File: src/rtl/usb_fs_rx_phy.sv
// Full-speed USB receive front end: 4x oversampling DPLL, NRZI decode, bit-unstuffing,
// SYNC/EOP framing, LSB-first byte assembly and long-SE0 bus-reset detection.
module usb_fs_rx_phy #(
  parameter int BITSTUFF_LIMIT = 6,
  parameter int SYNC_MIN_ZEROS = 5,
  parameter int RESET_CYCLES   = 120
) (
  input  logic       clk_48mhz,
  input  logic       reset,
  input  logic       usb_p_rx,
  input  logic       usb_n_rx,
  output logic       rx_pkt_start,
  output logic [7:0] rx_data,
  output logic       rx_data_put,
  output logic       rx_pkt_end,
  output logic       rx_pkt_valid,
  output logic       rx_bitstuff_err,
  output logic       rx_bus_reset
);
  localparam int OW = $clog2(BITSTUFF_LIMIT + 1);
  localparam int RW = $clog2(RESET_CYCLES + 1);
  localparam logic [OW-1:0] STUFF_LIM = OW'(BITSTUFF_LIMIT);
  localparam logic [2:0]    SYNC_MIN  = 3'(SYNC_MIN_ZEROS);
  localparam logic [RW-1:0] RST_MAX   = RW'(RESET_CYCLES);
  localparam logic [RW-1:0] RST_LAST  = RW'(RESET_CYCLES - 1);

  typedef enum logic [1:0] {LS_SE0 = 2'd0, LS_J = 2'd1, LS_K = 2'd2} line_t;
  typedef enum logic [2:0] {S_IDLE, S_SYNC, S_DATA, S_EOP, S_ERR} state_t;

  logic          p_meta_q, p_sync_q, n_meta_q, n_sync_q;
  line_t         line_q, line_d, prev_q, prev_d;
  logic [1:0]    phase_q;
  logic          sample, nrzi_bit;
  state_t        state_q, state_d;
  logic [2:0]    aux_q, aux_d;
  logic [OW-1:0] ones_q, ones_d;
  logic [2:0]    bitcnt_q, bitcnt_d;
  logic [7:0]    shift_q, shift_d, data_q, data_d;
  logic          valid_q, valid_d;
  logic          start_q, start_d, put_q, put_d, end_q, end_d, err_q, err_d;
  logic [RW-1:0] se0_cnt_q, se0_cnt_d;
  logic          busrst_q, busrst_d;

  // SE1 is not a legal bus state, so it simply keeps the last decoded state.
  always_comb begin
    line_d = line_q;
    if (p_sync_q && !n_sync_q)       line_d = LS_J;
    else if (!p_sync_q && n_sync_q)  line_d = LS_K;
    else if (!p_sync_q && !n_sync_q) line_d = LS_SE0;
  end

  always_ff @(posedge clk_48mhz or posedge reset) begin
    if (reset) begin
      p_meta_q <= 1'b1;
      p_sync_q <= 1'b1;
      n_meta_q <= 1'b0;
      n_sync_q <= 1'b0;
      line_q   <= LS_J;
      phase_q  <= 2'd0;
    end else begin
      p_meta_q <= usb_p_rx;
      p_sync_q <= p_meta_q;
      n_meta_q <= usb_n_rx;
      n_sync_q <= n_meta_q;
      line_q   <= line_d;
      phase_q  <= (line_d != line_q) ? 2'd0 : phase_q + 2'd1;
    end
  end

  assign sample   = (phase_q == 2'd2);
  assign nrzi_bit = (line_q == prev_q);

  // aux_q counts SYNC zeros, EOP SE0 bit times, or idle J bit times after an error.
  always_comb begin
    state_d  = state_q;
    aux_d    = aux_q;
    ones_d   = ones_q;
    bitcnt_d = bitcnt_q;
    shift_d  = shift_q;
    data_d   = data_q;
    valid_d  = valid_q;
    prev_d   = prev_q;
    start_d  = 1'b0;
    put_d    = 1'b0;
    end_d    = 1'b0;
    err_d    = 1'b0;
    if (sample) begin
      prev_d = line_q;
      case (state_q)
        S_IDLE: begin
          if (line_q == LS_K && prev_q == LS_J) begin
            state_d = S_SYNC;
            aux_d   = 3'd1;
          end
        end
        S_SYNC: begin
          if (line_q == LS_SE0) begin
            state_d = S_IDLE;
          end else if (!nrzi_bit) begin
            if (aux_q != 3'd7) aux_d = aux_q + 3'd1;
          end else if (aux_q >= SYNC_MIN) begin
            state_d  = S_DATA;
            start_d  = 1'b1;
            valid_d  = 1'b0;
            ones_d   = '0;
            bitcnt_d = 3'd0;
            shift_d  = 8'h00;
          end else begin
            state_d = S_IDLE;
          end
        end
        S_DATA: begin
          if (line_q == LS_SE0) begin
            state_d = S_EOP;
            aux_d   = 3'd1;
          end else if (ones_q == STUFF_LIM) begin
            if (nrzi_bit) begin
              err_d   = 1'b1;
              state_d = S_ERR;
              aux_d   = 3'd0;
            end else begin
              ones_d = '0;
            end
          end else begin
            shift_d  = {nrzi_bit, shift_q[7:1]};
            ones_d   = nrzi_bit ? ones_q + OW'(1) : '0;
            bitcnt_d = bitcnt_q + 3'd1;
            if (bitcnt_q == 3'd7) begin
              put_d  = 1'b1;
              data_d = {nrzi_bit, shift_q[7:1]};
            end
          end
        end
        S_EOP: begin
          if (line_q == LS_J) begin
            end_d   = 1'b1;
            valid_d = (bitcnt_q == 3'd0);
            state_d = S_IDLE;
          end else if (line_q == LS_K || aux_q == 3'd3) begin
            end_d   = 1'b1;
            valid_d = 1'b0;
            state_d = S_IDLE;
          end else begin
            aux_d = aux_q + 3'd1;
          end
        end
        S_ERR: begin
          if (line_q != LS_J)      aux_d = 3'd0;
          else if (aux_q == 3'd7)  state_d = S_IDLE;
          else                     aux_d = aux_q + 3'd1;
        end
        default: state_d = S_IDLE;
      endcase
    end
  end

  // Bus reset runs on every cycle of SE0, independent of the packet FSM.
  always_comb begin
    se0_cnt_d = '0;
    busrst_d  = 1'b0;
    if (line_q == LS_SE0) begin
      se0_cnt_d = (se0_cnt_q == RST_MAX) ? se0_cnt_q : se0_cnt_q + RW'(1);
      busrst_d  = (se0_cnt_q == RST_LAST);
    end
  end

  always_ff @(posedge clk_48mhz or posedge reset) begin
    if (reset) begin
      state_q   <= S_IDLE;
      aux_q     <= 3'd0;
      ones_q    <= '0;
      bitcnt_q  <= 3'd0;
      shift_q   <= 8'h00;
      data_q    <= 8'h00;
      valid_q   <= 1'b0;
      prev_q    <= LS_J;
      start_q   <= 1'b0;
      put_q     <= 1'b0;
      end_q     <= 1'b0;
      err_q     <= 1'b0;
      se0_cnt_q <= '0;
      busrst_q  <= 1'b0;
    end else begin
      state_q   <= state_d;
      aux_q     <= aux_d;
      ones_q    <= ones_d;
      bitcnt_q  <= bitcnt_d;
      shift_q   <= shift_d;
      data_q    <= data_d;
      valid_q   <= valid_d;
      prev_q    <= prev_d;
      start_q   <= start_d;
      put_q     <= put_d;
      end_q     <= end_d;
      err_q     <= err_d;
      se0_cnt_q <= se0_cnt_d;
      busrst_q  <= busrst_d;
    end
  end

  assign rx_pkt_start    = start_q;
  assign rx_data         = data_q;
  assign rx_data_put     = put_q;
  assign rx_pkt_end      = end_q;
  assign rx_pkt_valid    = valid_q;
  assign rx_bitstuff_err = err_q;
  assign rx_bus_reset    = busrst_q;
endmodule

File: config.mk
export PLATFORM = ihp-sg13g2
export DESIGN_NAME = usb_fs_rx_phy
export DESIGN_NICKNAME = d
export VERILOG_FILES = /design/src/rtl/usb_fs_rx_phy.sv
export SDC_FILE = /design/constraint.sdc
export NUM_CORES = 1
export LEC_CHECK = 0
export BUFFER_PORTS_ARGS = -buffer_cell sg13g2_buf_2
export CORE_AREA = 18 18 126 140
export CTS_CLUSTER_SIZE = 5
export DETAILED_ROUTE_END_ITERATION = 12
export DIE_AREA = 0 0 144 158
export PLACE_DENSITY = 0.55
export SLEW_MARGIN = 10
export SYNTH_ARGS = -nofsm -noshare
export SYNTH_HDL_FRONTEND = slang
export SYNTH_SLANG_ARGS = --single-unit
File: constraint.sdc
create_clock -name clk_48mhz -period 2 [get_ports clk_48mhz]
set_input_delay 0.1 -clock clk_48mhz [delete_from_list [all_inputs] [get_ports clk_48mhz]]
set_output_delay 0.1 -clock clk_48mhz [all_outputs]
set_load 0.01 [all_outputs]
Yosys cells after proc, flatten, opt, wreduce, memory -nomap -nowiden --
Cells that the tools add are included.
Operators by class: add/sub/neg operators 5, multiply operators 0, divide/modulo/power cells 0, magnitude comparators 1, equality and inequality tests 37, shift operators 0, multiplexer cells 72, bitwise operators 2, reduce and logical (&&, ||, !) cells 19
Operators by type and width (number):
- 3-bit 2-to-1 mux | 29
- 8-bit 2-to-1 mux | 5
- 3-bit case mux with 5 select lines | 2
- 2-bit != test (second input constant) | 13
- 1-bit 2-to-1 mux | 25
- 3-bit != test (second input constant) | 7
- 8-bit case mux with 2 select lines | 1
- 7-bit equality test (second input constant) | 2
- 7-bit 2-to-1 mux | 2
- 7-bit AND reduction | 2
- 3-bit equality test (second input constant) | 4
- 3-bit case mux with 2 select lines | 2
- 11-bit AND reduction | 1
- 2-bit 2-to-1 mux | 5
- 3-bit by 1-bit adder with 3-bit output (second input constant) | 3
- 3-bit by 2-bit equality test with 1-bit output (second input constant) | 3
- 8-bit AND reduction | 1
- 7-bit by 1-bit adder with 7-bit output (second input constant) | 1
- 3-bit logical NOT | 2
- 6-bit AND reduction | 1
- 5-bit AND reduction | 1
- 5-bit nonzero test | 1
- 2-bit by 1-bit equality test with 1-bit output (second input constant) | 2
- 2-bit equality test (second input constant) | 2
- 13 further kinds | 19
Storage, ports and cells: register bits 51, bits in latches 0, memory bits (writable) 0, bits in read-only memories 0, output and inout port bits 14, logic and storage cells 156, memories kept 0

Logic depth before layout (Yosys ltp) --
Gate-level depths: netlist of run 1.
depth after elaboration 7, depth in mapped cells 8, depth with buffers taken out 5

Least setup slack after synthesis of run 1 --
Ideal clock, no wire load.
path type reg2reg, start reg ones_q[0], end reg state_q[0], setup time 0.119 ns, arrival 1.121 ns, data required time 1.881 ns, setup slack 0.760 ns, stages on the path, launching flop included 6, path buffers 0, clock period less this slack 1.240 ns, cell sequence dfrbpq_1 > nand3b_1 > nand3b_1 > a221oi_1 > nand3_1 > mux2_1
On the way: longest elaborated chain between the ends 3
Ends and longest elaborated chain:
- from (decl) | RTL line 36 | logic [OW-1:0] ones_q, ones_d;
- from (signal assigned) | RTL line 186 | ones_q <= ones_d;
- 3-bit equality test | RTL line 116 | end else if (ones_q == STUFF_LIM) begin
- 3-bit != test (no source line)
- 8-bit AND reduction (no source line)
- to (signal assigned) | RTL line 184 | state_q <= state_d;
- to (decl) | RTL line 34 | state_t state_q, state_d;
Every way passes these cells. A chain may end at the register's enable or synchronous reset.

Worst setup path in the final report of run 1 --
start reg state_q[0], end reg shift_q[1]
On the way: longest elaborated chain between the ends 3, elaborated cells between the ends (all ways) 10
Ends and longest elaborated chain:
- 3-bit by 2-bit equality test with 1-bit output or 3-bit by 1-bit equality test with 1-bit output (tied branches) | RTL line 89 | case (state_q)
- 2-bit != test (no source line) or 2-bit nonzero test (tied branches)
- 7-bit AND reduction (no source line)
- to (signal assigned) | RTL line 188 | shift_q <= shift_d;
- to (decl) | RTL line 38 | logic [7:0] shift_q, shift_d, data_q, data_d;
Parallel ways exist; a longest one is shown, timed or not.

==> run metrics, run 1 <==
1st-pass router iterations=4; Metal3 WL post-DR=2870 um; # nets final=289; hpwl dp=4730 um; Reg clk slew, reported paths=0.06 ns; first-pass GRT wire length=11200 um; worst path bufs/invs=2; Final Util=37.0%; Non-Filler Instances=289; Peak VDD IR=3.53 mV; Antenna Nets Post-Route=0; Starting DRT DRC Count=110; Pwr per Cell Area=450 nW/um2; Tap Cells=0; Cell variety after synth=27; placed inst area=4620 um2; LEAKAGE=525 nW; DRT Metal2 WL=3640 um; logic gate share of total power=13.3%; share of layout cells above drive strength 1=10.0%; H-tree depth=3; crit path kind=flip-flop to flip-flop; delay-heaviest family, CP=simple AND/OR/NAND/NOR gates; core outline area=13000 um2; num rows=32; transition time of the tightest slew-check pin=0.369 ns; slowest stage cell, crit path=a221oi_1; Synth Cell Area=4390 um2; Clock Latency Late Sink=0.24 ns; die height=158 um; Hold Vio Cnt, Final=0; WP data arrival=1.75 ns; Reg2Reg Setup Slack=0.35 ns; crit-path most repeated cell=nand4_1; grt ovf=0; Slew Viols, Final=0; # setup viols final=0; Min-Delay Endpoint=p_sync_q; syn nets=248; CP Capture Type=flip-flop; max-cap violations=0; Critical Path Max Stage Delay=0.36 ns; Tmin final=1.65 ns; gate count of the mapped netlist=244; min-delay worst type=flip-flop to flip-flop; IO Pins=18; via count=1820; hold path depth=0; Routability Congestion=0.462; Routed WL per cell=22.8 um; CTS Buf Count=9; Metal4 WL=89 um; hold_sp=p_meta_q; worst r2r path cells=7; initial antenna violation count=0; NetSw=0.435 mW; vias per cell=6.30; port buffer count=17; setup slack at placement=0.385 ns; global router's overall resource usage=4.28%; placed insts=272; DRC violations left=0; skew final=0.00932 ns; Layout area overhead=9.67%; clk root buf=buf_4; RSZ-0062 raised after global routing=false; Syn Area/Cell=18.0 um2; number of global-route vias before repair=1885; number of synthesized register bits=50; Max clock buf depth=2; Initial Utilization=33.8%; total wire length=6600 um; period utilisation layout=82.4%; Die ar.=22800 um2; P_int=1.73 mW; CP max FO=7; clock share of power=18.4%; clk sinks=50; RR Endpoint=shift_q[1]; status=finished clean; CP required=2.11 ns; Hold WS=0.197 ns; Synth Warn #=1; post-synthesis sequential area ratio=55.8%; post-route setup slack=0.352 ns; sequential power share=68.2%; antenna cells=0; max-fanout violation count=0; worst rel slew slack=85.3%; post-route setup TNS=0 ns; postcts setup bufs=0; cells along the critical path=nor2b_1 -> nand4_1 -> a221oi_1 -> buf_1 -> buf_8 -> nand4_1 -> o21ai_1; Die W=144 um; largest net degree at the start of global routing=9; CTS tree=built; Final Cell Area=4820 um2; Total Power=2.17 mW; CP Launch Type=flip-flop; Sw Ratio=20.1%; Reg-to-Reg Start=state_q[0]; FMAX=0.607 GHz
per-layer routing:
metal   global-route usage (%)  part of all wire (%)  vias up
Metal1                       -                     -      979
Metal2                    11.6                    55      819
Metal3                    6.34                    44       22
Metal4                       0                   1.3        0
Metal5                       0                     0        -
cells in the mapped netlist, drive strengths merged:
| library cell | number | area, um2 |
|---|---|---|
| a221oi | 5 | 72.6 |
| inv | 21 | 114 |
| dfrbpq | 50 | 2450 |
| nand3b | 4 | 50.8 |
| a21o | 7 | 88.9 |
| and4 | 3 | 43.5 |
| xor2 | 5 | 72.6 |
| a21oi | 7 | 63.5 |
| o21ai | 21 | 191 |
| or2 | 1 | 9.07 |
| and2 | 4 | 36.3 |
| and3 | 3 | 38.1 |
| nor4 | 4 | 43.5 |
| mux2 | 15 | 272 |
| xnor2 | 4 | 58.1 |
| nand2b | 9 | 81.6 |
| nand3 | 13 | 118 |
| nor2 | 15 | 109 |
| nand4 | 13 | 142 |
| buf | 11 | 102 |
| nand2 | 17 | 123 |
| nor2b | 4 | 39.9 |
| nor3 | 8 | 72.6 |
flip-flops by register name, summed over array words and instances (netlist names), 2 cells and up:
signal and cells:
aux_q 3, bitcnt_q 3, line_q 2, ones_q 3
phase_q 2, prev_q 2, rx_data 8, se0_cnt_q 7
shift_q 7, state_q 3
layout by cell type (no fill, tap or decap):
| cell type | netlist | layout |
|---|---|---|
| buf_4 | 0 | 9 |
| dfrbpq_1 | 50 | 50 |
| dlygate4sd3_1 | 0 | 2 |
| buf_2 | 3 | 17 |
| buf_8 | 1 | 1 |
| and3_2 | 1 | 1 |
| nand3_1 | 13 | 13 |
| nor2b_1 | 3 | 3 |
| or2_1 | 1 | 1 |
| and4_1 | 3 | 3 |
| o21ai_1 | 21 | 21 |
| buf_1 | 7 | 21 |
| xor2_1 | 5 | 5 |
| nor4_1 | 4 | 4 |
| mux2_1 | 15 | 15 |
| nor3_1 | 8 | 8 |
| a221oi_1 | 5 | 5 |
| inv_1 | 21 | 27 |
| xnor2_1 | 4 | 4 |
| nand2_1 | 17 | 17 |
| a21oi_1 | 7 | 7 |
| and2_1 | 4 | 4 |
| nand2b_1 | 9 | 9 |
| a21o_1 | 7 | 7 |
| nor2b_2 | 1 | 1 |
| and3_1 | 2 | 2 |
| nand4_1 | 13 | 13 |
| nor2_1 | 15 | 15 |
| nand3b_1 | 4 | 4 |
layout make-up:
cell class	count	area, um2
Clock buffer	9	131
Fill cell	848	8190
Multi-Input combinational cell	162	1730
Sequential cell	50	2450
Clock inverter	6	32.7
Inverter	21	114
Timing Repair Buffer	41	363
power groups by stage:
| stage | logic (mW) | registers [mW] | clock network (mW) |
|---|---|---|---|
| floorplan | 0.220 | 1.49 | 0 |
| global placement | 0.286 | 1.50 | 0 |
| detailed placement | 0.284 | 1.50 | 0 |
| CTS | 0.287 | 1.48 | 0.415 |
| global route | 0.326 | 1.49 | 0.451 |
| finish | 0.289 | 1.48 | 0.400 |
repair_timing:
action	CTS	global route
gates resized for setup	0	0
endpoints found under the hold margin	2	0
hold buffers	2	0
worst max-delay path by stage:
| stage | from | endpoint | slack (ns) | cells past startpoint |
|---|---|---|---|---|
| after global routing | state_q[0] | shift_q[1] | 0.18 | 7 |
| after detailed placement | state_q[0] | shift_q[1] | 0.39 | 7 |
| final | state_q[0] | shift_q[1] | 0.35 | 7 |
| after CTS | state_q[0] | shift_q[1] | 0.36 | 7 |
| after floorplan | ones_q[0] | state_q[0] | 0.76 | 5 |
| after global placement | state_q[0] | shift_q[5] | 0.44 | 7 |
cell families (layout without fill, tap and decap cells):
logic type | Yosys count | after routing | share of synthesized area, %
buffers and inverters | 32 | 77 | 4.92
muxes | 15 | 15 | 6.20
and+or+nand+nor | 98 | 98 | 20.7
AOI/OAI and AO/OA | 40 | 40 | 9.46
DFF | 50 | 50 | 55.8
xor gates and xnor gates | 9 | 9 | 2.98
Note: power is estimated with default switching activity, not from simulation.
==> inputs of run 2 (changes only) <==
Settings changed: PLACE_DENSITY 0.55 to 0.57.
Clock period 2 ns to 1.4 ns, I/O delays scaled along.
==> run metrics, run 2 (same netlist as run 1, synthesis figures left out) <==
max-fanout violation count=0; CP Capture Type=flip-flop; Routability Congestion=0.462; crit-path most repeated cell=buf_2; cells along the critical path=buf_1 -> inv_1 -> nand3b_1 -> a221oi_1 -> buf_2 -> buf_2 -> nand2_1 -> nor2_1; first-pass GRT wire length=11600 um; H-tree depth=3; hpwl dp=5160 um; Metal2 global-route usage=11.9%; core outline area=13000 um2; delay-heaviest family, CP=buffers and inverters; number of global-route vias before repair=1926; DRC violations left=0; grt ovf=0; num rows=32; CP Launch Type=flip-flop; global router's overall resource usage=4.50%; Slew Viols, Final=0; Max clock buf depth=2; Fill cells=832; slowest stage cell, crit path=dfrbpq_1; Reg clk slew, reported paths=0.05 ns; Pwr per Cell Area=633 nW/um2; Metal3 WL post-DR=3050 um; CTS tree=built; initial antenna violation count=0; Metal4 WL=109 um; clk sinks=50; worst rel slew slack=88.7%; # setup viols final=0; period utilisation layout=94.4%; most frequent cells in the layout=dfrbpq_1, buf_1, inv_1; Tap Cells=0; status=finished clean; largest net degree at the start of global routing=9; Die ar.=22800 um2; # nets final=310; placed inst area=4720 um2; skew final=0.00699 ns; clk root buf=buf_4; Tmin final=1.32 ns; share of layout cells above drive strength 1=12.3%; Metal3 Use GR=6.86%; Critical Path Max Stage Delay=0.22 ns; Total Power=3.16 mW; min-delay worst type=primary input to asynchronous set/reset pin; Routed WL per cell=22.9 um; RSZ-0062 raised after global routing=false; max-cap violations=0; Hold Vio Cnt, Final=0; Clock Latency Late Sink=0.23 ns; via count=1915; FMAX=0.757 GHz; WP data arrival=1.41 ns; Starting DRT DRC Count=77; Layout area overhead=13.6%; max FFs per register=8; die height=158 um; transition time of the tightest slew-check pin=0.284 ns; LEAKAGE=519 nW; Peak VDD IR=7.68 mV; busiest layer in global routing=Metal2; Initial Utilization=33.8%; total wire length=7090 um; 1st-pass router iterations=4; GR Layer Usage Metal4=0%; CTS Buf Count=9; CP max FO=8; antenna cells=0; most common cell after layout, fill and taps aside=dfrbpq_1; Die W=144 um; Antenna Nets Post-Route=0; port buffer count=17; DRT Metal2 WL=3930 um; CP required=1.49 ns; worst path bufs/invs=4; vias per cell=6.18; IO Pins=18; crit path kind=flip-flop to flip-flop; Final Cell Area=4990 um2
run 2: cell count changes in the layout (fill, tap and decap cells not counted), sizes merged:
cell / change
buf: +21
run 2: area by class of cell:
| class | instances | area (um2) | area share, % |
|---|---|---|---|
| sequential | 50 | 2450 | 49.2 |
| multi-input combinational | 162 | 1750 | 35.0 |
| timing repair buffer | 62 | 510 | 10.2 |
| clock buffer | 9 | 131 | 2.62 |
| inverter | 21 | 114 | 2.29 |
| clock inverter | 6 | 32.7 | 0.655 |
run 2: final timing paths:
kind,endpoint,slack [ns],cells past startpoint,startpoint
worst max-delay path,rx_bitstuff_err,0.08,8,state_q[2]
worst min-delay path,prev_q[1],0.19,2,reset
worst max register to register,rx_bitstuff_err,0.08,8,state_q[2]
worst min register to register,p_sync_q,0.20,0,p_meta_q
max in group asynchronous,aux_q[0],0.81,4,reset
min in group clk_48mhz,p_sync_q,0.20,0,p_meta_q
run 2: power by group:
part	total [mW]	switching, mW	internal (mW)
Clock	0.575	0.324	0.250
Combinational	0.481	0.273	0.208
Sequential	2.10	0.0502	2.05
run 2: worst register-to-register path, delay by kind of cell (launching register included):
kind            cells  stage delay, ns
simple gates        3            0.35
buf+inv             4            0.45
compound gates      1            0.17
flops               1            0.22
run 2: routing by layer:
metal,vias to the layer above,part of all wire (%)
Metal5,-,0
Metal4,0,1.5
Metal3,29,43
Metal2,864,55
Metal1,1022,-
run 2: stage by stage:
stage          setup slack [ns]  TNS [ns]  util, %  instances  hold WS, ns
2_1_floorplan             0.160         0        -        244        0.102
3_3_place_gp            -0.0596    -0.317     36.3        288        0.161
3_5_place_dp            -0.0686    -0.401     36.3        288        0.161
4_1_cts                  0.0379         0     37.9        305        0.196
5_1_grt                 0.00109         0     38.3        310        0.197
6_report                 0.0782         0     38.3        310        0.194
run 2: repair_timing:
action / 4_1_cts / 5_1_grt
endpoints found under the hold margin: 2 / 0
pin swaps: 0 / 4
setup endpoints to repair: 6 / 22
cloned: 0 / 0
resized for setup: 1 / 5
hold buffers: 2 / 0
setup buffers: 0 / 5
==> inputs of run 3 (changes only) <==
--- a/config.mk
+++ b/config.mk
@@ -6,10 +6,11 @@
 export NUM_CORES = 1
 export LEC_CHECK = 0
+export ABC_AREA = 1
 export BUFFER_PORTS_ARGS = -buffer_cell sg13g2_buf_2
-export CORE_AREA = 18 18 126 140
+export CORE_AREA = 18 18 127 141
 export CTS_CLUSTER_SIZE = 5
 export DETAILED_ROUTE_END_ITERATION = 12
-export DIE_AREA = 0 0 144 158
-export PLACE_DENSITY = 0.57
+export DIE_AREA = 0 0 145 159
+export PLACE_DENSITY = 0.56
 export SLEW_MARGIN = 10
 export SYNTH_ARGS = -nofsm -noshare
==> constraint.sdc (replaced) <==
create_clock -name clk_48mhz -period 1.4 [get_ports clk_48mhz]
set_input_delay 0.21 -clock clk_48mhz [delete_from_list [all_inputs] [get_ports clk_48mhz]]
set_output_delay 0.21 -clock clk_48mhz [all_outputs]
set_load 0.01 [all_outputs]
==> run metrics, run 3 <==
CP required=1.52 ns; Die W=145 um; Hold-fix buffers, CTS=0; gate count of the mapped netlist=296; largest net degree at the start of global routing=9; global router's overall resource usage=4.32%; Slew Viols, Final=0; worst rel slew slack=87.9%; status=finished clean; WP data arrival=1.40 ns; 1st-pass router iterations=4; grt ovf=0; FMAX=0.782 GHz; Synth Cell Area=4460 um2; transition time of the tightest slew-check pin=0.303 ns; Antenna Nets Post-Route=0; Layout area overhead=11.4%; Die ar.=23100 um2; Synth Warn #=1; max-fanout violation count=0; via count=2004; Tap Cells=0; Peak VDD IR=4.61 mV; cells along the critical path=inv_1 -> nor3_1 -> nand2_1 -> nand2b_1 -> nand2_1 -> nand2_1 -> nand2_1; DRC violations left=0; Pwr per Cell Area=598 nW/um2; total wire length=6940 um; Clock Latency Late Sink=0.24 ns; highest metal used=Metal4; count leader, synth=nand2_1; share of layout cells above drive strength 1=12.7%; die height=159 um; DRT Metal2 WL=3820 um; port buffer count=17; min-delay worst type=primary input to flip-flop; initial antenna violation count=0; CP Launch Type=flip-flop; Hold Vio Cnt, Final=0; Reg2Reg Setup Slack=0.12 ns; CTS tree=built; slowest stage cell, crit path=dfrbpq_1; worst path bufs/invs=1; Critical Path Max Stage Delay=0.26 ns; crit path kind=flip-flop to flip-flop; vias per cell=5.66; Routability Congestion=0.462; Cell variety after synth=25; CTS Buf Count=9; Area contributors post-synth=dfrbpq_1, nand2_1, nor2_1; Min-Delay Endpoint=n_meta_q; # setup viols final=0; cell accounting for the most synthesized area=dfrbpq_1; clk root buf=buf_4; H-tree depth=3; Initial Utilization=34.0%; setup slack at placement=0.0577 ns; most common cell after layout, fill and taps aside=nand2_1; core outline area=13100 um2; Top FF cell, synth=dfrbpq_1; Metal3 WL post-DR=2960 um; worst r2r path cells=7; post-route setup slack=0.120 ns; clk sinks=50; syn nets=300; num rows=32; CP Capture Type=flip-flop; Routed WL per cell=19.6 um; Max clock buf depth=2; hold path depth=1; Starting DRT DRC Count=78; Syn Area/Cell=15.1 um2; hold_sp=usb_n_rx; hpwl dp=5170 um; RR Endpoint=ones_q[1]; most frequent cells in the layout=nand2_1, dfrbpq_1, inv_1; max FFs per register=8; first-pass GRT wire length=11600 um; Final Util=37.9%; Reg-to-Reg Start=state_q[1]; CP max FO=6; max-cap violations=0; antenna cells=0; skew final=0.00584 ns; Synth top area share=54.9%; delay-heaviest family, CP=simple AND/OR/NAND/NOR gates; number of synthesized register bits=50; Metal4 WL=157 um; # nets final=354; beginning of the critical path=state_q[1]; Fill cells=866; top cells by count, synth=nand2_1, dfrbpq_1, inv_1, nor2_1, nand3_1; number of global-route vias before repair=1942; Tmin final=1.28 ns; LEAKAGE=521 nW; IO Pins=18; crit-path most repeated cell=nand2_1; Reg clk slew, reported paths=0.05 ns; post-synthesis sequential area ratio=54.9%; period utilisation layout=91.4%
[run 3: routing by layer]
metal,vias up,GRT usage [%]
Metal1,1102,-
Metal2,876,11.5
Metal3,26,6.42
Metal4,0,0
Metal5,-,0
[run 3: final cells by class]
class                           count  area [um2]  area share (%)
Inverter                           36         210            4.24
Clock buffer                        9         131            2.63
Clock inverter                      6        32.7           0.657
Sequential cell                    50        2450            49.3
Timing Repair Buffer               48         408            8.21
Multi-Input combinational cell    205        1740            35.0
[run 3: worst reg2reg max path, stage by stage, from the launching register on]
cell	delay (ns)
dfrbpq_1	0.26
inv_1	0.07
nor3_1	0.26
nand2_1	0.22
nand2b_1	0.17
nand2_1	0.10
nand2_1	0.06
nand2_1	0.04
[run 3: worst max-delay path by stage]
stage / cells after the start / to / slack [ns]
after CTS: 10 / shift_q[5] / 0.05
after detailed placement: 10 / shift_q[5] / 0.06
after floorplan: 1 / aux_q[0] / 0.11
final: 7 / ones_q[1] / 0.12
after global routing: 7 / ones_q[1] / -0.002
after global placement: 6 / rx_data[5] / 0.1
[run 3: timing repair]
item                                    4_1_cts  5_1_grt
endpoints found under the setup margin        0       16
setup buffers                                 0       10
gates resized for setup                       0        1
endpoints found under the hold margin         0        0
[run 3: cells by family after synthesis]
group | after synthesis | synth area share (%)
flops | 50 | 54.9
buf+inv | 41 | 6.14
compound gates | 32 | 6.51
simple gates | 169 | 31.1
mux | 1 | 0.407
xor+xnor | 3 | 0.976
[run 3: power breakdown]
group / switching, mW / internal [mW] / total, mW
clock: 0.325 / 0.250 / 0.575
combinational: 0.204 / 0.113 / 0.316
sequential: 0.0523 / 2.03 / 2.08
total: 0.581 / 2.39 / 2.97
[run 3: per-stage QoR]
stage	power (mW)	cells	cell area (um2)	hold slack (ns)	setup TNS, ns
detailed placement	2.42	329	4730	0.185	0
CTS	3.00	344	4900	0.0439	0
finish	2.97	354	4970	0.0588	0
floorplan	2.33	296	4460	0.184	0
global placement	2.42	329	4730	0.184	0
global route	3.10	354	4970	0.0283	-0.00160
